This design was run with modified .lib files in place of the original ASAP7 PDK's. Gate delays, capacitances and power were changed (see the excerpt below), so these are not the results of the original ASAP7. The PDK's .lef, .gds and wire RC files are unchanged.

--- config.mk ---
export PLATFORM = asap7
export DESIGN_NAME = packet_receiver
export DESIGN_NICKNAME = d
export VERILOG_FILES = /design/src/rtl/uart_pkg.sv /design/src/rtl/uart_rx_8n1_core.sv /design/src/rtl/packet_receiver.sv
export SDC_FILE = /design/constraint.sdc
export NUM_CORES = 1
export LEC_CHECK = 0
export BC_NLDM_LIB_FILES = /design/modified/asap7sc7p5t_AO_RVT_FF_nldm_211120.lib /design/modified/asap7sc7p5t_INVBUF_RVT_FF_nldm_220122.lib /design/modified/asap7sc7p5t_OA_RVT_FF_nldm_211120.lib /design/modified/asap7sc7p5t_SIMPLE_RVT_FF_nldm_211120.lib /design/modified/asap7sc7p5t_SEQ_RVT_FF_nldm_220123.lib
export BUFFER_PORTS_ARGS = -buffer_cell BUFx2_ASAP7_75t_R
export CORE_MARGIN = 1
export CORE_UTILIZATION = 59
export CORNER = BC
export CTS_CLUSTER_SIZE = 14
export DETAILED_ROUTE_END_ITERATION = 7
export PLACE_DENSITY = 0.81
export SYNTH_ARGS = -nofsm -noshare
export SYNTH_HDL_FRONTEND = slang
export SYNTH_HIERARCHICAL = 1
export SYNTH_MINIMUM_KEEP_SIZE = 0
export SYNTH_SLANG_ARGS = --single-unit
--- constraint.sdc ---
# times in ps, capacitances in fF
create_clock -name clk -period 395 [get_ports clk]
set_input_delay 59.25 -clock clk [delete_from_list [all_inputs] [get_ports clk]]
set_output_delay 59.25 -clock clk [all_outputs]
set_load 3 [all_outputs]
--- src/rtl/uart_pkg.sv ---
// Shared UART definitions: bit-engine state encoding and default baud constants
// (12 MHz system clock, 115200 baud).
package uart_pkg;

    localparam int unsigned UART_CLK_HZ       = 12_000_000;
    localparam int unsigned UART_BAUD         = 115_200;
    localparam int unsigned UART_CLKS_PER_BIT = UART_CLK_HZ / UART_BAUD;
    localparam int unsigned UART_TIMEOUT_BITS = 20;

    typedef enum logic [1:0] {
        RX_IDLE,
        RX_START,
        RX_DATA,
        RX_STOP
    } rx_state_e;

endpackage

--- src/rtl/uart_rx_8n1_core.sv ---
// 8N1 UART deserializer: two-flop synchroniser, bit engine, byte strobe and
// frame-error pulse (both one cycle, registered).
module uart_rx_8n1_core
    import uart_pkg::*;
#(
    parameter int unsigned CLKS_PER_BIT = UART_CLKS_PER_BIT
) (
    input  logic       clk,
    input  logic       rst_n,
    input  logic       rxd_i,
    output logic [7:0] byte_o,
    output logic       byte_stb_o,
    output logic       frame_err_o
);

    localparam int unsigned CW = $clog2(CLKS_PER_BIT + 1);
    localparam logic [CW-1:0] HALF_M1 = CW'(CLKS_PER_BIT / 2 - 1);
    localparam logic [CW-1:0] FULL_M1 = CW'(CLKS_PER_BIT - 1);

    if (CLKS_PER_BIT < 2) begin : g_param_chk
        $error("uart_rx_8n1_core: CLKS_PER_BIT must be at least 2");
    end

    logic            rx_meta_q, rx_sync_q;
    logic [1:0]      warm_q;
    logic            hi_seen_q;
    rx_state_e       state_q, state_d;
    logic [CW-1:0]   cnt_q, cnt_d;
    logic [2:0]      bit_q, bit_d;
    logic [7:0]      shreg_q, shreg_d;
    logic            stb_q, stb_d;
    logic            ferr_q, ferr_d;

    // hi_seen_q only trusts samples that travelled the whole synchroniser, so a
    // line held low across reset release never looks like a falling edge.
    always_ff @(posedge clk or negedge rst_n) begin
        if (!rst_n) begin
            rx_meta_q <= 1'b1;
            rx_sync_q <= 1'b1;
            warm_q    <= 2'b00;
            hi_seen_q <= 1'b0;
        end else begin
            rx_meta_q <= rxd_i;
            rx_sync_q <= rx_meta_q;
            warm_q    <= {warm_q[0], 1'b1};
            hi_seen_q <= warm_q[1] & rx_sync_q;
        end
    end

    always_comb begin
        state_d = state_q;
        cnt_d   = cnt_q + 1'b1;
        bit_d   = bit_q;
        shreg_d = shreg_q;
        stb_d   = 1'b0;
        ferr_d  = 1'b0;
        case (state_q)
            RX_IDLE: begin
                cnt_d = '0;
                if (hi_seen_q && !rx_sync_q) state_d = RX_START;
            end
            RX_START: begin
                if (cnt_q == HALF_M1) begin
                    cnt_d = '0;
                    if (!rx_sync_q) begin
                        state_d = RX_DATA;
                        bit_d   = 3'd0;
                    end else begin
                        state_d = RX_IDLE;
                    end
                end
            end
            RX_DATA: begin
                if (cnt_q == FULL_M1) begin
                    cnt_d   = '0;
                    shreg_d = {rx_sync_q, shreg_q[7:1]};
                    if (bit_q == 3'd7) state_d = RX_STOP;
                    else               bit_d   = bit_q + 3'd1;
                end
            end
            RX_STOP: begin
                if (cnt_q == FULL_M1) begin
                    cnt_d   = '0;
                    state_d = RX_IDLE;
                    if (rx_sync_q) stb_d  = 1'b1;
                    else           ferr_d = 1'b1;
                end
            end
            default: state_d = RX_IDLE;
        endcase
    end

    always_ff @(posedge clk or negedge rst_n) begin
        if (!rst_n) begin
            state_q <= RX_IDLE;
            cnt_q   <= '0;
            bit_q   <= 3'd0;
            shreg_q <= 8'h00;
            stb_q   <= 1'b0;
            ferr_q  <= 1'b0;
        end else begin
            state_q <= state_d;
            cnt_q   <= cnt_d;
            bit_q   <= bit_d;
            shreg_q <= shreg_d;
            stb_q   <= stb_d;
            ferr_q  <= ferr_d;
        end
    end

    assign byte_o      = shreg_q;
    assign byte_stb_o  = stb_q;
    assign frame_err_o = ferr_q;

endmodule

--- src/rtl/packet_receiver.sv ---
// UART packet receiver: assembles PACKET_BYTES bytes (first byte = LSB) into a
// valid/ready output slot. Optional inter-byte timeout: PACKET_RECEIVER_TIMEOUT_EN.
module packet_receiver
    import uart_pkg::*;
#(
    parameter int unsigned CLKS_PER_BIT = UART_CLKS_PER_BIT,
    parameter int unsigned PACKET_BYTES = 2,
    parameter int unsigned TIMEOUT_CLKS = UART_TIMEOUT_BITS * CLKS_PER_BIT
) (
    input  logic                      clk,
    input  logic                      rst_n,
    input  logic                      rxd,
    output logic [8*PACKET_BYTES-1:0] pkt_data,
    output logic                      pkt_valid,
    input  logic                      pkt_ready,
    output logic                      frame_err,
    output logic                      overrun,
    output logic                      timeout_err,
    output logic                      busy
);

    localparam int unsigned PW = 8 * PACKET_BYTES;
    localparam int unsigned CW = $clog2(PACKET_BYTES + 1);
    localparam logic [CW-1:0] LAST = CW'(PACKET_BYTES - 1);

    if (PACKET_BYTES < 1 || PACKET_BYTES > 8 || TIMEOUT_CLKS < 1) begin : g_param_chk
        $error("packet_receiver: PACKET_BYTES must be 1..8 and TIMEOUT_CLKS >= 1");
    end

    logic [7:0]    rx_byte;
    logic          rx_stb;
    logic          rx_ferr;

    logic [CW-1:0] bcnt_q, bcnt_d;
    logic [PW-1:0] asm_q, asm_d;
    logic [PW-1:0] data_q, data_d;
    logic          vld_q, vld_d;
    logic          ovr_q, ovr_d;
    logic          ferr_q;
    logic          tmo_q;
    logic          tmo_fire;

    uart_rx_8n1_core #(
        .CLKS_PER_BIT(CLKS_PER_BIT)
    ) u_core (
        .clk         (clk),
        .rst_n       (rst_n),
        .rxd_i       (rxd),
        .byte_o      (rx_byte),
        .byte_stb_o  (rx_stb),
        .frame_err_o (rx_ferr)
    );

`ifdef PACKET_RECEIVER_TIMEOUT_EN
    localparam int unsigned TW = $clog2(TIMEOUT_CLKS + 1);
    logic [TW-1:0] tcnt_q;

    // Gap counter restarts on every byte; a strobe in the firing cycle wins.
    assign tmo_fire = (bcnt_q != '0) && (tcnt_q == TW'(TIMEOUT_CLKS - 1)) && !rx_stb;

    always_ff @(posedge clk or negedge rst_n) begin
        if (!rst_n)                                    tcnt_q <= '0;
        else if (rx_stb || bcnt_q == '0 || tmo_fire)   tcnt_q <= '0;
        else                                           tcnt_q <= tcnt_q + 1'b1;
    end
`else
    assign tmo_fire = 1'b0;
`endif

    always_comb begin
        bcnt_d = bcnt_q;
        asm_d  = asm_q;
        data_d = data_q;
        vld_d  = vld_q;
        ovr_d  = 1'b0;
        if (vld_q && pkt_ready) vld_d = 1'b0;
        if (rx_ferr) begin
            bcnt_d = '0;
        end else if (rx_stb) begin
            for (int k = 0; k < PACKET_BYTES; k++) begin
                if (bcnt_q == CW'(k)) asm_d[8*k +: 8] = rx_byte;
            end
            if (bcnt_q == LAST) begin
                bcnt_d = '0;
                // A same-cycle handshake frees the slot for the new packet.
                if (!vld_q || pkt_ready) begin
                    data_d = asm_d;
                    vld_d  = 1'b1;
                end else begin
                    ovr_d = 1'b1;
                end
            end else begin
                bcnt_d = bcnt_q + 1'b1;
            end
        end else if (tmo_fire) begin
            bcnt_d = '0;
        end
    end

    always_ff @(posedge clk or negedge rst_n) begin
        if (!rst_n) begin
            bcnt_q <= '0;
            asm_q  <= '0;
            data_q <= '0;
            vld_q  <= 1'b0;
            ovr_q  <= 1'b0;
            ferr_q <= 1'b0;
            tmo_q  <= 1'b0;
        end else begin
            bcnt_q <= bcnt_d;
            asm_q  <= asm_d;
            data_q <= data_d;
            vld_q  <= vld_d;
            ovr_q  <= ovr_d;
            ferr_q <= rx_ferr;
            tmo_q  <= tmo_fire;
        end
    end

    assign pkt_data    = data_q;
    assign pkt_valid   = vld_q;
    assign overrun     = ovr_q;
    assign frame_err   = ferr_q;
    assign timeout_err = tmo_q;
    assign busy        = (bcnt_q != '0);

endmodule

--- asap7_excerpts/config.mk ---
# Excerpt of asap7/config.mk
# A value set with ?= is a default, which the design's own settings replace.
export DONT_USE_CELLS          = *x1p*_ASAP7* *xp*_ASAP7*
export DONT_USE_CELLS          += SDF* ICG*
export PLACE_DENSITY ?= 0.60
export MIN_ROUTING_LAYER       ?= M2
export MIN_CLK_ROUTING_LAYER   ?= M4
export MAX_ROUTING_LAYER       ?= M7
--- asap7_excerpts/tech.lef ---
# Excerpt of asap7/lef/asap7_tech_1x_201209.lef
LAYER M1
  TYPE ROUTING ;
  DIRECTION VERTICAL ;
  PITCH 0.036 ;
  WIDTH 0.018 ;
END M1
LAYER M2
  TYPE ROUTING ;
  DIRECTION HORIZONTAL ;
  WIDTH 0.018 ;
  PITCH 0.045 0.036 ;
END M2
LAYER M3
  TYPE ROUTING ;
  DIRECTION VERTICAL ;
  PITCH 0.036 ;
  WIDTH 0.018 ;
END M3
LAYER M4
  TYPE ROUTING ;
  DIRECTION HORIZONTAL ;
  PITCH 0.048 ;
  WIDTH 0.024 ;
END M4
LAYER M5
  TYPE ROUTING ;
  DIRECTION VERTICAL ;
  PITCH 0.048 ;
  WIDTH 0.024 ;
END M5
LAYER M6
  TYPE ROUTING ;
  DIRECTION HORIZONTAL ;
  PITCH 0.064 ;
  WIDTH 0.032 ;
END M6
LAYER M7
  TYPE ROUTING ;
  DIRECTION VERTICAL ;
  PITCH 0.064 ;
  WIDTH 0.032 ;
  TYPE ROUTING ;
  DIRECTION VERTICAL ;
END M7
# Excerpt of asap7/lef/asap7sc7p5t_28_R_1x_220121a.lef
SITE asap7sc7p5t
  CLASS CORE ;
  SIZE 0.054 BY 0.270 ;
END asap7sc7p5t
--- asap7_excerpts/setRC.tcl ---
# Excerpt of asap7/setRC.tcl
# Resistance in kohm and capacitance in fF, per um of wire. Final timing uses extracted values instead.
set_layer_rc -layer M2 -resistance 4.62311E-02 -capacitance 1.84542E-01
set_layer_rc -layer M3 -resistance 3.63251E-02 -capacitance 1.53955E-01
set_layer_rc -layer M4 -resistance 2.03083E-02 -capacitance 1.89434E-01
set_layer_rc -layer M5 -resistance 1.93005E-02 -capacitance 1.71593E-01
set_layer_rc -layer M6 -resistance 1.18619E-02 -capacitance 1.76146E-01
set_layer_rc -layer M7 -resistance 1.25311E-02 -capacitance 1.47030E-01
set_wire_rc -signal -resistance 3.23151E-02 -capacitance 1.73323E-01
set_wire_rc -clock -resistance 5.13971E-02 -capacitance 1.44549E-01
--- asap7_excerpts/modified/cells.lib ---
/* modified .lib: these are not the original PDK's values */
/* Excerpt of the modified library that the flow read. It holds, for a selection of cell families,
   the type with the most total area after synthesis of run 1. It also covers part of the worst
   setup path after layout of run 1. Some of that path's arcs have their delay table, with only the
   index points near the path's slews and loads. Where several tables fit an arc's edges, the
   slowest sets its delay; tables that set no delay on this path are left out. Further tables are
   examples, with their first few index points only. All files have the units and conditions of the
   first. Other cells, attributes and tables are omitted. */
/* /design/modified/asap7sc7p5t_AO_RVT_FF_nldm_211120.lib (modified) */
library (asap7sc7p5t_AO_RVT_FF_nldm_211120) {
  delay_model : table_lookup;
  capacitive_load_unit (1,ff);
  leakage_power_unit : "1pW";
  time_unit : "1ps";
  voltage_unit : "1V";
  input_threshold_pct_fall : 50;
  input_threshold_pct_rise : 50;
  nom_voltage : 0.77;
  output_threshold_pct_fall : 50;
  output_threshold_pct_rise : 50;
  slew_lower_threshold_pct_fall : 10;
  slew_lower_threshold_pct_rise : 10;
  slew_upper_threshold_pct_fall : 90;
  slew_upper_threshold_pct_rise : 90;
  lu_table_template (delay_template_7x7_x1) {
    variable_1 : input_net_transition;
    variable_2 : total_output_net_capacitance;
  }
  cell (AO21x1_ASAP7_75t_R) {
    area : 0.08748;
    leakage_power () {
      value : 61.5113;
    }
    pin (Y) {
      direction : output;
      function : "(A1 * A2) + (B)";
      max_capacitance : 46.08;
      timing () {
        related_pin : "A1";
        timing_sense : positive_unate;
        timing_type : combinational;
        cell_rise (delay_template_7x7_x1) {
          index_1 ("5, 10, 20");
          index_2 ("0.72, 1.44");
          values ( \
            "23.6266, 27.9852", \
            "25.3089, 29.6746", \
            "28.0942, 32.5398" \
          );
        }
      }
    }
    pin (A1) {
      direction : input;
      capacitance : 0.613808;
      rise_capacitance : 0.613808;
      fall_capacitance : 0.605481;
    }
    pin (A2) {
      direction : input;
      capacitance : 0.627831;
      rise_capacitance : 0.627831;
      fall_capacitance : 0.627661;
    }
    pin (B) {
      direction : input;
      capacitance : 0.628118;
      rise_capacitance : 0.62055;
      fall_capacitance : 0.628118;
    }
  }
}
/* /design/modified/asap7sc7p5t_INVBUF_RVT_FF_nldm_220122.lib (modified) */
library (asap7sc7p5t_INVBUF_RVT_FF_nldm_211120) {
  lu_table_template (delay_template_7x7_x1) {
    variable_1 : input_net_transition;
    variable_2 : total_output_net_capacitance;
  }
  power_lut_template (power_template_7x7_x1) {
    variable_1 : input_transition_time;
    variable_2 : total_output_net_capacitance;
  }
  cell (BUFx3_ASAP7_75t_R) {
    area : 0.08748;
    leakage_power () {
      value : 83.4976;
    }
    pin (Y) {
      direction : output;
      function : "A";
      max_capacitance : 92.16;
      timing () {
        related_pin : "A";
        timing_sense : positive_unate;
        timing_type : combinational;
        cell_rise (delay_template_7x7_x1) {
          index_1 ("5, 10");
          index_2 ("1.44, 2.88, 5.76");
          values ( \
            "12.411, 14.1996, 17.3003", \
            "14.0467, 15.812, 18.9009" \
          );
        }
      }
    }
    pin (A) {
      direction : input;
      capacitance : 0.790605;
      rise_capacitance : 0.790437;
      fall_capacitance : 0.790605;
    }
  }
  cell (INVx1_ASAP7_75t_R) {
    area : 0.04374;
    leakage_power () {
      value : 30.9854;
    }
    pin (Y) {
      direction : output;
      function : "!A";
      max_capacitance : 46.08;
      timing () {
        related_pin : "A";
        timing_sense : negative_unate;
        timing_type : combinational;
        cell_rise (delay_template_7x7_x1) {
          index_1 ("5, 10");
          index_2 ("0.72, 1.44, 2.88");
          values ( \
            "6.28063, 8.66876, 13.3451", \
            "8.06795, 10.7023, 15.3576" \
          );
        }
      }
      internal_power () {
        related_pin : "A";
        rise_power (power_template_7x7_x1) {
          index_1 ("5, 10, 20");
          index_2 ("0.72, 1.44");
          values ( \
            "0.149869, 0.154352", \
            "0.144299, 0.146996", \
            "0.146244, 0.147299" \
          );
        }
      }
    }
    pin (A) {
      direction : input;
      capacitance : 0.820459;
      rise_capacitance : 0.820414;
      fall_capacitance : 0.820459;
    }
  }
}
/* /design/modified/asap7sc7p5t_OA_RVT_FF_nldm_211120.lib (modified) */
library (asap7sc7p5t_OA_RVT_FF_nldm_211120) {
  lu_table_template (delay_template_7x7_x1) {
    variable_1 : input_net_transition;
    variable_2 : total_output_net_capacitance;
  }
  power_lut_template (power_template_7x7_x1) {
    variable_1 : input_transition_time;
    variable_2 : total_output_net_capacitance;
  }
  cell (OA21x2_ASAP7_75t_R) {
    area : 0.10206;
    leakage_power () {
      value : 150.359;
    }
    pin (Y) {
      direction : output;
      function : "(A1 * B) + (A2 * B)";
      max_capacitance : 92.16;
      timing () {
        related_pin : "B";
        timing_sense : positive_unate;
        timing_type : combinational;
        when : "(A1 * !A2)";
        cell_rise (delay_template_7x7_x1) {
          index_1 ("20, 40");
          index_2 ("1.44, 2.88, 5.76");
          values ( \
            "29.9119, 33.9341, 40.8585", \
            "34.3065, 38.4337, 45.4612" \
          );
        }
      }
      internal_power () {
        related_pin : "B";
        when : "(!A1 * A2)";
        rise_power (power_template_7x7_x1) {
          index_1 ("5, 10");
          index_2 ("1.44, 2.88");
          values ( \
            "0.121605, 0.127233", \
            "0.118301, 0.123555" \
          );
        }
      }
    }
    pin (A1) {
      direction : input;
      capacitance : 0.816231;
      rise_capacitance : 0.805358;
      fall_capacitance : 0.816231;
    }
    pin (A2) {
      direction : input;
      capacitance : 0.856007;
      rise_capacitance : 0.856007;
      fall_capacitance : 0.855916;
    }
    pin (B) {
      direction : input;
      capacitance : 0.839944;
      rise_capacitance : 0.839944;
      fall_capacitance : 0.830613;
    }
  }
  cell (OAI21x1_ASAP7_75t_R) {
    area : 0.11664;
    pin (Y) {
      direction : output;
      function : "(!A1 * !A2) + (!B)";
      max_capacitance : 46.08;
      timing () {
        related_pin : "A1";
        timing_sense : negative_unate;
        timing_type : combinational;
        cell_rise (delay_template_7x7_x1) {
          index_1 ("40, 80, 160");
          index_2 ("0.72, 1.44");
          values ( \
            "23.792, 28.5858", \
            "31.4464, 37.6448", \
            "43.1904, 50.9907" \
          );
        }
      }
    }
    pin (A1) {
      direction : input;
      capacitance : 1.63576;
      rise_capacitance : 1.63576;
      fall_capacitance : 1.61689;
    }
    pin (A2) {
      direction : input;
      capacitance : 1.42417;
      rise_capacitance : 1.42245;
      fall_capacitance : 1.42417;
    }
    pin (B) {
      direction : input;
      capacitance : 1.82013;
      rise_capacitance : 1.81932;
      fall_capacitance : 1.82013;
    }
  }
}
/* /design/modified/asap7sc7p5t_SIMPLE_RVT_FF_nldm_211120.lib (modified) */
library (asap7sc7p5t_SIMPLE_RVT_FF_nldm_250407) {
  lu_table_template (delay_template_7x7) {
    variable_1 : input_net_transition;
    variable_2 : total_output_net_capacitance;
  }
  cell (AND5x1_ASAP7_75t_R) {
    area : 0.11664;
    cell_leakage_power : 75.1032;
    leakage_power () {
      value : 75.1032;
    }
    pin (Y) {
      direction : output;
      function : "(A * B * C * D * E)";
      max_capacitance : 368.64;
      timing () {
        related_pin : "A";
        timing_sense : positive_unate;
        timing_type : combinational;
        cell_rise (delay_template_7x7) {
          index_1 ("5, 10, 20");
          index_2 ("5.76, 11.52");
          values ( \
            "44.4926, 62.8155", \
            "45.817, 64.127", \
            "48.7157, 67.0435" \
          );
        }
      }
    }
    pin (A) {
      direction : input;
      capacitance : 0.7242;
      rise_capacitance : 0.72181;
      fall_capacitance : 0.7242;
    }
    pin (B) {
      direction : input;
      capacitance : 0.66693;
      rise_capacitance : 0.66693;
      fall_capacitance : 0.653962;
    }
    pin (C) {
      direction : input;
      capacitance : 0.665121;
      rise_capacitance : 0.665121;
      fall_capacitance : 0.650998;
    }
    pin (D) {
      direction : input;
      capacitance : 0.664709;
      rise_capacitance : 0.664709;
      fall_capacitance : 0.649811;
    }
    pin (E) {
      direction : input;
      capacitance : 0.717318;
      rise_capacitance : 0.717318;
      fall_capacitance : 0.701308;
    }
  }
  cell (NAND2x1_ASAP7_75t_R) {
    area : 0.08748;
    cell_leakage_power : 61.3392;
    leakage_power () {
      value : 61.3392;
    }
    pin (Y) {
      direction : output;
      function : "(!A) + (!B)";
      max_capacitance : 46.08;
      timing () {
        related_pin : "A";
        timing_sense : negative_unate;
        timing_type : combinational;
        cell_rise (delay_template_7x7) {
          index_1 ("5, 10, 20");
          index_2 ("0.72, 1.44, 2.88");
          values ( \
            "10.7018, 13.4649, 18.836", \
            "12.9637, 15.7433, 21.151", \
            "16.9661, 20.2734, 25.8943" \
          );
        }
      }
    }
    pin (A) {
      direction : input;
      capacitance : 1.31636;
      rise_capacitance : 1.31636;
      fall_capacitance : 1.27528;
    }
    pin (B) {
      direction : input;
      capacitance : 1.31827;
      rise_capacitance : 1.31631;
      fall_capacitance : 1.31827;
    }
  }
  cell (NOR2x1_ASAP7_75t_R) {
    area : 0.08748;
    cell_leakage_power : 29.3587;
    leakage_power () {
      value : 29.3587;
    }
    pin (Y) {
      direction : output;
      function : "(!A * !B)";
      max_capacitance : 46.08;
      timing () {
        related_pin : "A";
        timing_sense : negative_unate;
        timing_type : combinational;
        cell_rise (delay_template_7x7) {
          index_1 ("5, 10, 20");
          index_2 ("0.72, 1.44, 2.88");
          values ( \
            "7.48223, 9.5654, 13.6398", \
            "8.8262, 10.9759, 15.0707", \
            "10.5577, 13.1207, 17.6706" \
          );
        }
      }
    }
    pin (A) {
      direction : input;
      capacitance : 1.51432;
      rise_capacitance : 1.46332;
      fall_capacitance : 1.51432;
    }
    pin (B) {
      direction : input;
      capacitance : 1.53482;
      rise_capacitance : 1.53482;
      fall_capacitance : 1.5321;
    }
  }
  cell (OR2x2_ASAP7_75t_R) {
    area : 0.08748;
    cell_leakage_power : 107.867;
    leakage_power () {
      value : 107.867;
    }
    pin (Y) {
      direction : output;
      function : "(A) + (B)";
      max_capacitance : 92.16;
    }
    pin (A) {
      direction : input;
      capacitance : 0.792284;
      rise_capacitance : 0.774885;
      fall_capacitance : 0.792284;
    }
    pin (B) {
      direction : input;
      capacitance : 0.789418;
      rise_capacitance : 0.789418;
      fall_capacitance : 0.78863;
    }
  }
  cell (OR3x2_ASAP7_75t_R) {
    area : 0.10206;
    pin (Y) {
      direction : output;
      function : "(A) + (B) + (C)";
      max_capacitance : 92.16;
      timing () {
        related_pin : "A";
        timing_sense : positive_unate;
        timing_type : combinational;
        cell_fall (delay_template_7x7) {
          index_1 ("40, 80");
          index_2 ("2.88, 5.76, 11.52");
          values ( \
            "59.9182, 67.9704, 81.4467", \
            "73.5804, 81.8963, 95.694" \
          );
        }
      }
    }
    pin (A) {
      direction : input;
      capacitance : 0.903308;
      rise_capacitance : 0.903308;
      fall_capacitance : 0.90188;
    }
    pin (B) {
      direction : input;
      capacitance : 0.846125;
      rise_capacitance : 0.829783;
      fall_capacitance : 0.846125;
    }
    pin (C) {
      direction : input;
      capacitance : 0.887903;
      rise_capacitance : 0.869908;
      fall_capacitance : 0.887903;
    }
  }
  cell (OR4x1_ASAP7_75t_R) {
    area : 0.10206;
    pin (Y) {
      direction : output;
      function : "(A) + (B) + (C) + (D)";
      max_capacitance : 46.08;
      timing () {
        related_pin : "D";
        timing_sense : positive_unate;
        timing_type : combinational;
        cell_fall (delay_template_7x7) {
          index_1 ("40, 80");
          index_2 ("5.76, 11.52");
          values ( \
            "77.9373, 101.991", \
            "84.356, 108.798" \
          );
        }
      }
    }
    pin (A) {
      direction : input;
      capacitance : 0.906563;
      rise_capacitance : 0.906563;
      fall_capacitance : 0.904424;
    }
    pin (B) {
      direction : input;
      capacitance : 0.84683;
      rise_capacitance : 0.830959;
      fall_capacitance : 0.84683;
    }
    pin (C) {
      direction : input;
      capacitance : 0.845021;
      rise_capacitance : 0.827539;
      fall_capacitance : 0.845021;
    }
    pin (D) {
      direction : input;
      capacitance : 0.870011;
      rise_capacitance : 0.851005;
      fall_capacitance : 0.870011;
    }
  }
  cell (TIEHIx1_ASAP7_75t_R) {
    area : 0.04374;
    cell_leakage_power : 0.821604;
    leakage_power () {
      value : 0.821604;
    }
    pin (H) {
      direction : output;
      function : "1";
    }
  }
  cell (XNOR2x2_ASAP7_75t_R) {
    area : 0.16038;
    cell_leakage_power : 121.948;
    leakage_power () {
      value : 121.948;
    }
    pin (Y) {
      direction : output;
      function : "(A * B) + (!A * !B)";
      max_capacitance : 92.16;
      timing () {
        related_pin : "A";
        timing_sense : non_unate;
        timing_type : combinational;
        cell_rise (delay_template_7x7) {
          index_1 ("5, 10, 20");
          index_2 ("1.44, 2.88");
          values ( \
            "27.9927, 31.0536", \
            "29.5524, 32.6207", \
            "32.2824, 35.3468" \
          );
        }
      }
    }
    pin (A) {
      direction : input;
      capacitance : 1.30951;
      rise_capacitance : 1.30175;
      fall_capacitance : 1.30951;
    }
    pin (B) {
      direction : input;
      capacitance : 1.22735;
      rise_capacitance : 1.22735;
      fall_capacitance : 1.11104;
    }
  }
}
/* /design/modified/asap7sc7p5t_SEQ_RVT_FF_nldm_220123.lib (modified) */
library (asap7sc7p5t_SEQ_RVT_FF_nldm_220123) {
  lu_table_template (delay_template_7x7) {
    variable_1 : input_net_transition;
    variable_2 : total_output_net_capacitance;
  }
  power_lut_template (passive_power_template_7x1) {
    variable_1 : input_transition_time;
  }
  cell (DFFASRHQNx1_ASAP7_75t_R) {
    area : 0.37908;
    leakage_power () {
      value : 125.843;
    }
    pin (QN) {
      direction : output;
      function : "IQN";
      max_capacitance : 46.08;
      timing () {
        related_pin : "CLK";
        timing_sense : non_unate;
        timing_type : rising_edge;
        cell_fall (delay_template_7x7) {
          index_1 ("20, 40");
          index_2 ("5.76, 11.52");
          values ( \
            "88.6658, 111.343", \
            "94.7181, 117.409" \
          );
        }
      }
    }
    pin (CLK) {
      direction : input;
      capacitance : 0.493089;
      rise_capacitance : 0.493089;
      fall_capacitance : 0.492899;
      internal_power () {
        when : "(!D * !RESETN * !SETN * !QN)";
        rise_power (passive_power_template_7x1) {
          index_1 ("5, 10, 20");
          values ( \
            "0.210735, 0.207686, 0.204732" \
          );
        }
      }
    }
    pin (D) {
      direction : input;
      capacitance : 0.61096;
      rise_capacitance : 0.61096;
      fall_capacitance : 0.608101;
    }
    pin (RESETN) {
      direction : input;
      capacitance : 0.786851;
      rise_capacitance : 0.786851;
      fall_capacitance : 0.784297;
    }
    pin (SETN) {
      direction : input;
      capacitance : 1.14117;
      rise_capacitance : 1.13887;
      fall_capacitance : 1.14117;
    }
    ff (IQN,IQNN) {
      clear : "!SETN";
      clocked_on : "CLK";
      next_state : "!D";
      preset : "!RESETN";
    }
  }
}
The following results are with the modified .lib, not the original.
== Word-level counts from Yosys, hierarchy flattened ==
Index checks and enable logic that the tools add are counted.

* Equal/unequal tests: 14
* Add/subtract/negate cells: 3
* Bitwise operators: 2
* Mux-type cells: 35
* Reductions and logical operators: 16

{| class="wikitable"
|+ Operator list
! kind !! count
|-
| one-hot mux 7 bit (3 select lines) || 1
|-
| two-way mux 2 bit || 9
|-
| two-way mux 8 bit || 2
|-
| two-way mux 1 bit || 15
|-
| two-way mux 7 bit || 2
|-
| two-way mux 3 bit || 4
|-
| inequality test 2 x 1 -> 1 bit (second input constant) || 5
|-
| AND reduction 5 bit || 2
|-
| one-hot mux 2 bit (4 select lines) || 1
|-
| adder 7 x 1 -> 7 bit (second input constant) || 1
|-
| equality test 7 x 6 -> 1 bit (second input constant) || 1
|-
| equality test 7 bit (second input constant) || 1
|-
| one-hot mux 3 bit (2 select lines) || 1
|-
| nonzero test 2 bit || 3
|-
| equality test 2 x 1 -> 1 bit (second input constant) || 2
|-
| equality test 2 bit (second input constant) || 2
|-
| logical NOT 2 bit || 2
|-
| inequality test 2 bit (second input constant) || 2
|-
| AND reduction 2 bit || 2
|-
| AND reduction 4 bit || 1
|-
| adder 3 x 1 -> 3 bit (second input constant) || 1
|-
| equality test 3 bit (second input constant) || 1
|-
| adder 2 x 1 -> 2 bit (second input constant) || 1
|-
| logical AND 1 bit || 2
|-
| 5 further kinds || 6
|}

* Register bits: 64
* Output and inout port bits: 21

== Longest topological paths before layout ==
Gate-level depths: netlist of run 1.

* Depth after elaboration: 6
* Depth in mapped cells: 7
* Gate-level depth less buffers: 5

== By module ==
The synthesis of run 1 kept the hierarchy.

{| class="wikitable"
|+ By module, submodules not included
! module !! cells an instance !! area an instance (µm²) !! times used !! seq. area each (µm²)
|-
| packet_receiver || 125 || 19.275 || 1 || 10.993
|-
| uart_rx_8n1_core || 120 || 18.444 || 1 || 10.235
|}

== Worst setup path after synthesis of run 1 ==
OpenSTA, ideal clock, no wires.

* Kind: reg-to-reg
* Start point: register u_core.cnt_q[6]
* End point: register u_core.state_q[0]
* Stages on the path, launching flop included: 6
* Library setup time: 22.0 ps
* Arrival time: 281.3 ps
* Period minus slack after synthesis: 303.3 ps
* Required time: 373.0 ps
* Path slack: 91.7 ps
* Cell sequence: DFFASRHQNx1 -> OR3x2 -> OR4x1 -> BUFx2 -> OAI21x1 -> OA21x2

* Longest elaborated chain between the ends: 3

{| class="wikitable"
|+ RTL lines
! item !! RTL line !! RTL
|-
| start: declaration || uart_rx_8n1_core.sv:28 || <nowiki>logic [CW-1:0] cnt_q, cnt_d;</nowiki>
|-
| start signal: assignment || uart_rx_8n1_core.sv:103 || <nowiki>cnt_q <= cnt_d;</nowiki>
|-
| equality test 7 bit / equality test 7 x 6 -> 1 bit (equally long branches) || uart_rx_8n1_core.sv:74, uart_rx_8n1_core.sv:82, uart_rx_8n1_core.sv:63 ||
|-
| inequality test 2 x 1 -> 1 bit (no line) || - ||
|-
| AND reduction 5 bit (no line) (*) || - ||
|-
| end signal: assignment || uart_rx_8n1_core.sv:102 || <nowiki>state_q <= state_d;</nowiki>
|-
| end: declaration || uart_rx_8n1_core.sv:27 || <nowiki>rx_state_e state_q, state_d;</nowiki>
|}

Every way passes the cells marked *; elsewhere a longest branch is shown, timed or not.
A chain may end at the register's enable or synchronous reset.

== Final worst setup path of run 1 ==
Ends and elaborated chain as after synthesis.

== Cells and area after synthesis of run 1, for the excerpt's cell types ==
{| class="wikitable"
|+ Cells by type
! cell !! count !! area (µm²)
|-
| DFFASRHQNx1 || 56 || 21.228
|-
| OA21x2 || 20 || 2.041
|-
| INVx1 || 40 || 1.750
|-
| NOR2x1 || 14 || 1.225
|-
| NAND2x1 || 13 || 1.137
|-
| AO21x1 || 12 || 1.050
|-
| OR2x2 || 11 || 0.962
|-
| AND5x1 || 8 || 0.933
|-
| BUFx3 || 7 || 0.612
|-
| OAI21x1 || 5 || 0.583
|-
| OR4x1 || 5 || 0.510
|-
| XNOR2x2 || 3 || 0.481
|-
| OR3x2 || 1 || 0.102
|-
| TIEHIx1 || 2 || 0.087
|-
| other types (18) || 48 || 5.016
|-
| total || 245 || 37.718
|}

== Worst setup path after layout of run 1, arc by arc ==
Loads are pin plus wire capacitance. Wire resistance can move a delay away from a plain table lookup.

* Kind: reg-to-reg
* Launch clock arrival: 46.9 ps

{| class="wikitable"
|+ Arc by arc
! cell !! timing arc !! transitions !! wire delay to the input (ps) !! input transition (ps) !! load capacitance (fF) !! arc delay (ps)
|-
| DFFASRHQNx1 || CLK to QN || rise to fall || 0.0 || 38.0 || 5.80 || 93.9
|-
| OR3x2 || A to Y || fall to fall || 0.6 || 61.0 || 7.52 || 79.1
|-
| OR4x1 || D to Y || fall to fall || 0.8 || 46.3 || 8.92 || 91.2
|-
| OAI21x1 || A1 to Y || fall to rise || 0.8 || 90.9 || 0.93 || 34.9
|-
| OA21x2 || B to Y || rise to rise || 0.1 || 39.9 || 0.64 || 32.0
|}

* Arrival time: 380.4 ps
* Required time: 423.7 ps
* Path slack: 43.3 ps

The following results are with the modified .lib, not the original.
==> results_dict.tcl, run 1 <==
set metrics [dict create \
    worstSkewPairLatency_ps 48 \
    grt_pass1_vias 2049 \
    drtIter0Drc 51 \
    critPathMaxFanout 9 \
    grt_max_degree 57 \
    setup_viol 0 \
    grt_util_all_layers_pct 6.81 \
    ys_warn_count 33 \
    fin_area_sq_um 43.0 \
    clkSinkCount 56 \
    synth_cell_type_count 32 \
    postSynth.asyncResetShare_pct 100 \
    first_pass_iters 4 \
    ctsLongestPathBuffers 2 \
    clk_pin_slew_ps 38 \
    route.detailed.wl_per_inst_microns 1.38 \
    vias 2202 \
    pin_count 25 \
    initial_core_util_pct 60.7 \
    status "finished clean" \
    worstPathRequired_ps 424 \
    synth_area_leader_cell "DFFASRHQNx1" \
    cts_buffers 5 \
    synth_area_per_cell_sq_um 0.154 \
    routed_wl_microns 521 \
    synthCells 245 \
    worst_ep_arrival_time_ps 380 \
    die_area_sq_um 99.9 \
    diodes 0 \
    die_x_microns 10.0 \
    cts_resized 0 \
    cts_max_level 2 \
    hold_violations 0 \
    synthTopCellsByArea "DFFASRHQNx1 56%, OA21x2 5.4%, INVx1 4.6%, NOR2x1 3.2%, NAND2x1 3.0%" \
    cts_setup_buffers 0 \
    areaGrowthSynthToFinish_pct 13.9 \
    drt-m2-wl_microns 201 \
    cp-end-kind "flop" \
    ys.flop_type "DFFASRHQNx1" \
    ant_nets 0 \
    num_rows 29 \
    overflow 0 \
    period_needed_ps 352 \
    clock-skew-final_ps 4.49 \
    fmax_mhz 2840 \
    hpwl_microns 383 \
    dpl_cell_area_sq_um 42.3 \
    cts-root-buf "BUFx2" \
    grt_pass1_wl_microns 893 \
    cts_tree "built" \
    cellPowerDensity_nw_per_um2 6990 \
    leakagePower_nw 17.3 \
    place.gp.congestion 0.531 \
    final-max-slew-violation-count 0 \
    yosysSeqAreaShare_pct 56.3 \
    hold_class "in2reg" \
    wl_m3_microns 256 \
    viasPerCell 5.83 \
    relSlewSlack_pct 43.8 \
    peakVddDrop_mv 2.22 \
    period_share_pct 89.0 \
    layout.cells.most_common "TIEHIx1" \
    setup_tns_ps 0 \
    rsz0062_at_grt "no" \
    port_buffers 23 \
    drc 0 \
    worst_setup_path_start_kind "flop" \
    layout_common_cells "57 x TIEHIx1, 56 x DFFASRHQNx1, 40 x INVx1" \
    die_h_microns 10.0 \
    nNetsFinal 323 \
    drv_cap 0 \
    ys_ff_latch 56 \
    drive_gt1_share_pct 26.3 \
    worstSetupPathType "reg2reg" \
    routed-wl-m4_microns 49 \
    yosys.area.top_type_share_pct 56.3 \
    syn_area_sq_um 37.7 \
    worstMarginPinSlew_ps 180 \
    core_sq_um 62.2 \
]
==> power breakdown <==
group	internal [mW]	leakage, nW	switching, mW
logic	0.0323	12.9	0.0497
clock network	0.0168	0.294	0.0700
registers	0.104	4.06	0.0274
==> layer usage <==
| metal | vias up | GRT usage [%] | part of all wire [%] |
|---|---|---|---|
| M1 | 870 | - | - |
| M2 | 1221 | 15.3 | 39 |
| M3 | 97 | 13.5 | 49 |
| M4 | 14 | 2.38 | 9.4 |
| M5 | 0 | 2.23 | 2.5 |
| M6 | 0 | 0 | 0 |
| M7 | - | 0 | 0 |
==> logic make-up (layout without fill, tap and decap cells) <==
logic type | after synthesis | in the layout | share of synthesized area, %
other cells | 3 | 58 | 0.348
flops | 56 | 56 | 56.3
simple gates | 75 | 75 | 18.8
compound gates | 48 | 48 | 13.4
buf+inv | 58 | 78 | 9.05
xor+xnor | 5 | 5 | 2.13
==> worst paths after layout <==
check | from | endpoint | slack (ps) | cells past startpoint
max in group asynchronous | rst_n | u_core/rx_sync_q$_DFF_PN1_ | 279 | 1
hold / removal | rxd | u_core/rx_meta_q$_DFF_PN1_ | 13 | 2
hold reg to reg | u_core/rx_meta_q$_DFF_PN1_ | u_core/rx_sync_q$_DFF_PN1_ | 45 | 1
setup / recovery | u_core/cnt_q[6]$_DFF_PN0_ | u_core/state_q[0]$_DFFE_PN0P_ | 43 | 4
setup reg to reg | u_core/cnt_q[6]$_DFF_PN0_ | u_core/state_q[0]$_DFFE_PN0P_ | 43 | 4
min in group asynchronous | rst_n | u_core/cnt_q[4]$_DFF_PN0_ | 29 | 1
==> sequential cells by signal (all words and copies together) (netlist names) <==
signal	flops
pkt_data	16
asm_q	8
u_core/byte_o	8
u_core/cnt_q	7
u_core/bit_q	3
bcnt_q	2
u_core/state_q	2
u_core/warm_q	2
frame_err	1
overrun	1
pkt_valid	1
u_core/byte_stb_o	1
u_core/frame_err_o	1
u_core/hi_seen_q	1
u_core/rx_meta_q	1
u_core/rx_sync_q	1
==> area by class of cell <==
| cell class | instances | area [sq um] |
|---|---|---|
| Fill cell | 343 | 19.2 |
| Inverter | 43 | 1.94 |
| Tap cell | 58 | 1.69 |
| Multi-Input combinational cell | 128 | 12.9 |
| Tie cell | 58 | 2.54 |
| Clock inverter | 3 | 0.233 |
| Clock buffer | 5 | 0.365 |
| Timing Repair Buffer | 27 | 2.01 |
| Sequential cell | 56 | 21.2 |
==> worst max-delay path, stage by stage, from the launching register on <==
cell and delay (ps):
DFFASRHQNx1 94, OR3x2 79, OR4x1 91, OAI21x1 35
OA21x2 32
==> per-stage QoR <==
stage / setup slack [ps] / cells / util (%) / power (mW) / hold WS (ps)
5_1_grt: 34.5 / 378 / 69.1 / 0.313 / 8.93
4_1_cts: 44.4 / 378 / 69.1 / 0.302 / 11.5
6_report: 43.3 / 378 / 69.1 / 0.300 / 13.3
2_1_floorplan: 91.7 / 300 / - / 0.204 / 21.6
3_3_place_gp: 57.4 / 369 / 68.0 / 0.214 / 46.3
3_5_place_dp: 53.7 / 369 / 68.0 / 0.216 / 46.6
==> synthesized netlist by cell type (2+ instances only) <==
cell,n
INVx1,40
OA21x2,20
XOR2x2,2
AND4x1,2
AOI21x1,8
OR2x2,11
BUFx3,7
INVx2,2
NOR2x1,14
XNOR2x2,3
TIEHIx1,2
AO21x1,12
BUFx2,5
AND3x1,5
OR4x1,5
AND2x2,7
DFFASRHQNx1,56
OR3x1,6
AND5x1,8
NAND3x1,2
OAI21x1,5
NAND2x1,13
==> what timing repair did <==
| action | 4_1_cts | 5_1_grt |
|---|---|---|
| setup endpoints to repair | 0 | 0 |
| hold buffers | 1 | 0 |
| endpoints found under the hold margin | 1 | 0 |
No activity file was read; power rests on OpenSTA's default activity.
==> run 2, diff against run 1 <==
--- a/config.mk
+++ b/config.mk
@@ -5,14 +5,15 @@
 export SDC_FILE = /design/constraint.sdc
 export NUM_CORES = 1
 export LEC_CHECK = 0
+export ABC_AREA = 1
 export BC_NLDM_LIB_FILES = /design/modified/asap7sc7p5t_AO_RVT_FF_nldm_211120.lib /design/modified/asap7sc7p5t_INVBUF_RVT_FF_nldm_220122.lib /design/modified/asap7sc7p5t_OA_RVT_FF_nldm_211120.lib /design/modified/asap7sc7p5t_SIMPLE_RVT_FF_nldm_211120.lib /design/modified/asap7sc7p5t_SEQ_RVT_FF_nldm_220123.lib
 export BUFFER_PORTS_ARGS = -buffer_cell BUFx2_ASAP7_75t_R
 export CORE_MARGIN = 1
-export CORE_UTILIZATION = 59
+export CORE_UTILIZATION = 65
 export CORNER = BC
 export CTS_CLUSTER_SIZE = 14
 export DETAILED_ROUTE_END_ITERATION = 7
-export PLACE_DENSITY = 0.81
+export PLACE_DENSITY = 0.86
 export SYNTH_ARGS = -nofsm -noshare
 export SYNTH_HDL_FRONTEND = slang
 export SYNTH_HIERARCHICAL = 1
==> constraint.sdc (replaced) <==
# times in ps, capacitances in fF
create_clock -name clk -period 450 [get_ports clk]
set_input_delay 67.5 -clock clk [delete_from_list [all_inputs] [get_ports clk]]
set_output_delay 67.5 -clock clk [all_outputs]
set_load 3 [all_outputs]
The following results are with the modified .lib, not the original.
==> run 2 against run 1 <==
Against the previous run:
- final cell count up 46%
- core utilization up 7.5 points
- flip-flop and latch count up 8
- global-route usage up 1.3 points
- highest routed layer unchanged
- sequential power down 17%
- critical path type unchanged
==> results_dict.tcl, run 2 <==
set metrics [dict create \
    status "finished clean" \
    drv_cap 0 \
    rsz0062_at_grt "no" \
    place.gp.congestion 0.535 \
    drtIter0Drc 77 \
    grtUsagem3_pct 17.9 \
    ys_ff_latch 64 \
    first_pass_iters 3 \
    r2r_slack_ps 88 \
    hpwl_microns 580 \
    clk_pin_slew_ps 30 \
    p_sw_share_pct 55.5 \
    worstPathRequired_ps 480 \
    port_buffers 23 \
    fin_area_sq_um 59.0 \
    dpl_cell_area_sq_um 57.3 \
    power_switching_mw 0.211 \
    m2_usage_pct 17.1 \
    critPathMaxFanout 19 \
    synth_most_common_cell "NOR2x1" \
    worst_path_dominant_cell_family "simple AND/OR/NAND/NOR gates" \
    ant_nets 0 \
    reg2reg_to "pkt_data[15]$_DFFE_PN0P_" \
    setup_tns_ps 0 \
    ys_warn_count 33 \
    cts_buffers 9 \
    relSlewSlack_pct 55.3 \
    synth_cell_type_count 33 \
    layout.cells.most_common "NOR2x1" \
    grt_max_degree 56 \
    cts_tree "built" \
    ys.flop_type "DFFASRHQNx1" \
    cts_max_level 3 \
    hold_class "in2reg" \
    synth_area_per_cell_sq_um 0.132 \
    worst_ep_arrival_time_ps 393 \
    clock-skew-final_ps 5.35 \
    synthCells 393 \
    worst_setup_path_start_kind "flop" \
    nNetsFinal 487 \
    viasPerCell 5.67 \
    yosysSeqAreaShare_pct 46.7 \
    grt_util_all_layers_pct 8.07 \
    num_rows 32 \
    grt_pass1_vias 3082 \
    use_m4_pct 1.60 \
    drc 0 \
    worst-path-buf-inv 0 \
    hold_violations 0 \
    hp-start "rxd" \
    die_h_microns 10.9 \
    synthTopCellsByCount "118 x NOR2x1, 76 x INVx1, 64 x DFFASRHQNx1" \
    comb_power_share_pct 36.1 \
    grt_pass1_wl_microns 1290 \
    period_needed_ps 362 \
    intPower_mw 0.169 \
    grt.busiest_layer "M3" \
    fin_util_pct 76.6 \
    fmax_mhz 2760 \
    ctsLongestPathBuffers 2 \
    cts_setup_buffers 0 \
    core_sq_um 77.0 \
    reg2reg_depth 4 \
    syn_area_sq_um 52.0 \
    die_area_sq_um 120 \
    path_common_cell "NOR2x1" \
    routed_wl_microns 748 \
    leakagePower_nw 22.4 \
    max_stage_delay_ps 120 \
    overflow 0 \
    crit_chain "NOR2x2 -> NAND3x2 -> NOR2x1 -> NOR2x1" \
    initial_core_util_pct 67.5 \
    slowest_stage "DFFASRHQNx1" \
    hold_ws_ps 5.30 \
    yosys.area.top_type_share_pct 46.7 \
    final-max-slew-violation-count 0 \
    hold_end "u_core/rx_meta_q$_DFF_PN1_" \
    worstSetupPathType "reg2reg" \
    whs_path_depth 1 \
    die_x_microns 10.9 \
    synth_area_leader_cell "DFFASRHQNx1" \
    timing.rr.start "bcnt_q[0]$_DFFE_PN0P_" \
    route.detailed.wl_per_inst_microns 1.36 \
    p_seq_share_pct 28.9 \
    postSynth.asyncResetShare_pct 100 \
    areaGrowthSynthToFinish_pct 13.5 \
    vias 3132 \
    drive_gt1_share_pct 16.2 \
    cts-root-buf "BUFx2" \
    worstSkewPairLatency_ps 51 \
    layout_common_cells "118 x NOR2x1, 76 x INVx1, 65 x TIEHIx1" \
    fillCellCount 404 \
    diodes 0 \
    period_share_pct 80.5 \
    cellPowerDensity_nw_per_um2 6440 \
    synthTopCellsByArea "DFFASRHQNx1 47%, NOR2x1 20%, AND3x1 6.7%, INVx1 6.4%, NAND2x1 2.5%" \
    pin_count 25 \
    setup_viol 0 \
    pwr-share-clk_pct 34.9 \
    clkSinkCount 64 \
    cp-end-kind "flop" \
    peakVddDrop_mv 2.51 \
    worstMarginPinSlew_ps 143 \
]
[run 2: cell count changes in the layout (fill, tap and decap cells not counted), moves of 7 or more]
cell         change
OR2x2           -11
NOR2x2           +7
NOR2x1         +104
AND3x1          +35
AND5x1           -8
INVx1           +36
TIEHIx1          +8
DFFASRHQNx1      +8
OA21x2          -16
[run 2: cell families after synthesis]
logic type / Yosys count / share of synthesized area (%)
simple gates: 202 / 36.8
buf+inv: 93 / 9.68
flops: 64 / 46.7
compound gates: 29 / 5.97
other cells: 3 / 0.252
xor+xnor: 2 / 0.617
[run 2: worst max-delay path by stage]
stage	cells past startpoint	slack [ps]	startpoint	end
after floorplan	6	172	u_core/state_q[1]$_DFFE_PN0P_	u_core/bit_q[0]$_DFFE_PN0P_
after global placement	4	103	bcnt_q[0]$_DFFE_PN0P_	pkt_data[2]$_DFFE_PN0P_
after detailed placement	4	98	bcnt_q[0]$_DFFE_PN0P_	pkt_data[12]$_DFFE_PN0P_
after CTS	4	90	bcnt_q[0]$_DFFE_PN0P_	pkt_data[13]$_DFFE_PN0P_
after global routing	4	74	bcnt_q[0]$_DFFE_PN0P_	pkt_data[8]$_DFFE_PN0P_
final	4	88	bcnt_q[0]$_DFFE_PN0P_	pkt_data[15]$_DFFE_PN0P_
[run 2: metrics by stage]
stage	total power, mW	worst slack, ps	std cells
4_1_cts	0.380	90.2	552
5_1_grt	0.393	74.5	552
2_1_floorplan	0.235	172	456
3_3_place_gp	0.246	103	535
3_5_place_dp	0.249	97.6	535
6_report	0.380	87.6	552
[run 2: final cells by class]
type	instances	area [sq um]	share of cell area (%)
multi-input cells	233	22.6	38.2
tie cells	66	2.89	4.89
well taps	64	1.87	3.16
repair buffers	28	2.10	3.56
inverters	81	3.75	6.35
clock buffers	12	1.27	2.15
flip-flops and latches	64	24.3	41.1
clock inverters	4	0.306	0.519
[run 2: layer usage]
| metal | routed length, microns | vias to the layer above |
|---|---|---|
| M1 | - | 1280 |
| M2 | 277 | 1719 |
| M3 | 411 | 114 |
| M4 | 42 | 19 |
| M5 | 16 | 0 |
| M6 | 0 | 0 |
| M7 | 0 | - |
[run 2: power groups by stage]
| stage | clock [mW] | sequential [mW] | combinational [mW] |
|---|---|---|---|
| 2_1_floorplan | 0 | 0.111 | 0.123 |
| 3_3_place_gp | 0 | 0.112 | 0.134 |
| 3_5_place_dp | 0 | 0.113 | 0.137 |
| 4_1_cts | 0.133 | 0.110 | 0.137 |
| 5_1_grt | 0.139 | 0.111 | 0.144 |
| 6_report | 0.133 | 0.110 | 0.137 |
[run 2: worst reg2reg max path: stages (launching register included)]
cell         delay [ps]
DFFASRHQNx1         120
NOR2x2               76
NAND3x2             106
NOR2x1               28
NOR2x1               12
[run 2: timing repair]
item,4_1_cts,5_1_grt
hold endpoints to repair,2,0
hold buffers,1,0
resized for setup,0,0
==> run 3, diff against run 2 <==
--- a/config.mk
+++ b/config.mk
@@ -5,15 +5,15 @@
 export SDC_FILE = /design/constraint.sdc
 export NUM_CORES = 1
 export LEC_CHECK = 0
-export ABC_AREA = 1
+export ABC_AREA = 0
 export BC_NLDM_LIB_FILES = /design/modified/asap7sc7p5t_AO_RVT_FF_nldm_211120.lib /design/modified/asap7sc7p5t_INVBUF_RVT_FF_nldm_220122.lib /design/modified/asap7sc7p5t_OA_RVT_FF_nldm_211120.lib /design/modified/asap7sc7p5t_SIMPLE_RVT_FF_nldm_211120.lib /design/modified/asap7sc7p5t_SEQ_RVT_FF_nldm_220123.lib
 export BUFFER_PORTS_ARGS = -buffer_cell BUFx2_ASAP7_75t_R
 export CORE_MARGIN = 1
-export CORE_UTILIZATION = 65
+export CORE_UTILIZATION = 59
 export CORNER = BC
 export CTS_CLUSTER_SIZE = 14
 export DETAILED_ROUTE_END_ITERATION = 7
-export PLACE_DENSITY = 0.86
+export PLACE_DENSITY = 0.81
 export SYNTH_ARGS = -nofsm -noshare
 export SYNTH_HDL_FRONTEND = slang
 export SYNTH_HIERARCHICAL = 1
==> constraint.sdc (replaced) <==
# times in ps, capacitances in fF
create_clock -name clk -period 350 [get_ports clk]
set_input_delay 52.5 -clock clk [delete_from_list [all_inputs] [get_ports clk]]
set_output_delay 52.5 -clock clk [all_outputs]
set_load 3 [all_outputs]
The following results are with the modified .lib, not the original.
==> run 3 against run 2 <==
Against the previous run:
- design area is 26% lower
- register-to-register slack worse by 60 ps
- clock power is 20% lower
- sequential share of layout area is 7.7 points higher
- core utilization is 6.7 points lower
- sequential power is 33% higher
- first-iteration DRC count is 22% higher
- via count is 28% lower
- maximum frequency is 13% higher
- setup slack worse by 60 ps
- critical path type unchanged
- highest routed layer unchanged
==> results_dict.tcl, run 3 (synthesized netlist as in run 1, its figures left out) <==
set metrics [dict create \
    status "finished clean" \
    viasPerCell 5.87 \
    rsz0062_at_grt "no" \
    place.gp.congestion 0.538 \
    grt_util_all_layers_pct 7.10 \
    die_area_sq_um 99.9 \
    worst_ep_arrival_time_ps 354 \
    cellPowerDensity_nw_per_um2 8060 \
    areaGrowthSynthToFinish_pct 15.3 \
    final-max-slew-violation-count 0 \
    initial_core_util_pct 60.7 \
    cts_setup_buffers 0 \
    grt_pass1_vias 2120 \
    first_pass_iters 3 \
    ant_nets 0 \
    diodes 0 \
    drive_gt1_share_pct 27.2 \
    clk_pin_slew_ps 38 \
    worstSkewPairLatency_ps 47 \
    cp-end-kind "flop" \
    grt_pass1_wl_microns 930 \
    worstMarginPinSlew_ps 201 \
    cts_buffers 5 \
    place_ws_ps 37.1 \
    hpwl_microns 400 \
    routed-wl-m4_microns 47 \
    fillCellCount 308 \
    worstPathRequired_ps 382 \
    drtIter0Drc 94 \
    relSlewSlack_pct 37.1 \
    route.detailed.wl_per_inst_microns 1.41 \
    overflow 0 \
    leakagePower_nw 17.7 \
    grt_max_degree 57 \
    hold_violations 0 \
    setup_ws_ps 28.0 \
    core_sq_um 62.2 \
    setup_viol 0 \
    die_x_microns 10.0 \
    layout.cells.most_common "TIEHIx1" \
    nNetsFinal 327 \
    clkSinkCount 56 \
    largest_reg_flops 16 \
    layout_common_cells "57 x TIEHIx1, 56 x DFFASRHQNx1, 40 x INVx1" \
    routed_wl_microns 537 \
    fmax_mhz 3110 \
    drt-m2-wl_microns 215 \
    hold_class "in2reg" \
    cts-root-buf "BUFx2" \
    critPathMaxFanout 9 \
    clock-skew-final_ps 5.33 \
    r2r_slack_ps 28 \
    drv_cap 0 \
    power_mw 0.350 \
    period_share_pct 92.0 \
    peakVddDrop_mv 2.49 \
    worst_setup_path_start_kind "flop" \
    setup_tns_ps 0 \
    drc 0 \
    cts_tree "built" \
    die_h_microns 10.0 \
    pin_count 25 \
    port_buffers 23 \
    hold_ws_ps 6.47 \
    cts_max_level 2 \
    ctsLongestPathBuffers 2 \
    period_needed_ps 322 \
    num_rows 29 \
    vias 2244 \
    worstSetupPathType "reg2reg" \
    wl_m3_microns 266 \
]
## run 3: final timing paths
| check | depth (start not counted) | from | endpoint |
|---|---|---|---|
| hold reg to reg | 1 | u_core/rx_meta_q$_DFF_PN1_ | u_core/rx_sync_q$_DFF_PN1_ |
| setup / recovery | 5 | u_core/cnt_q[1]$_DFF_PN0_ | u_core/state_q[0]$_DFFE_PN0P_ |
| max in group asynchronous | 1 | rst_n | u_core/rx_meta_q$_DFF_PN1_ |
| hold / removal | 2 | rxd | u_core/rx_meta_q$_DFF_PN1_ |
| min in group asynchronous | 1 | rst_n | u_core/bit_q[0]$_DFFE_PN0P_ |
| setup reg to reg | 5 | u_core/cnt_q[1]$_DFF_PN0_ | u_core/state_q[0]$_DFFE_PN0P_ |
## run 3: metal layers
metal  up-vias  part of all wire (%)  GRT usage [%]
M6           0                     0              0
M4          11                   8.8           2.34
M2        1252                    40           16.2
M5           0                   1.7           1.84
M3         103                    50           14.3
M7           -                     0              0
M1         878                     -              -
## run 3: area by class of cell
type                    count  area [sq um]  area share, %
clock buffers               7         0.685           1.58
clock inverters             1        0.0875          0.201
tie cells                  58          2.54           5.84
inverters                  43          1.94           4.46
multi-input cells         128          12.9           29.8
repair buffers             31          2.36           5.43
flip-flops and latches     56          21.2           48.8
well taps                  58          1.69           3.89
## run 3: through the flow
step	std cells	area [sq um]	utilization, %
floorplan	300	40.1	-
global placement	373	42.6	68.6
detailed placement	373	42.6	68.6
CTS	382	43.5	70.0
global route	382	43.5	70.0
finish	382	43.5	70.0
## run 3: timing repair
| action | in CTS | in global routing |
|---|---|---|
| hold endpoints to repair | 1 | 0 |
| hold buffers | 1 | 0 |
| resized for setup | 0 | 0 |
## run 3: worst max-delay path, stage by stage, from the launching register on
cell and delay, ps:
DFFASRHQNx1 91, OR4x1 83, OR4x1 57, BUFx3 25, OAI21x1 20, OA21x2 29
## run 3: power breakdown
group          total, mW  switching (mW)  internal [mW]
logic             0.0984          0.0602         0.0382
clock network      0.106          0.0752         0.0309
registers          0.146          0.0283          0.117
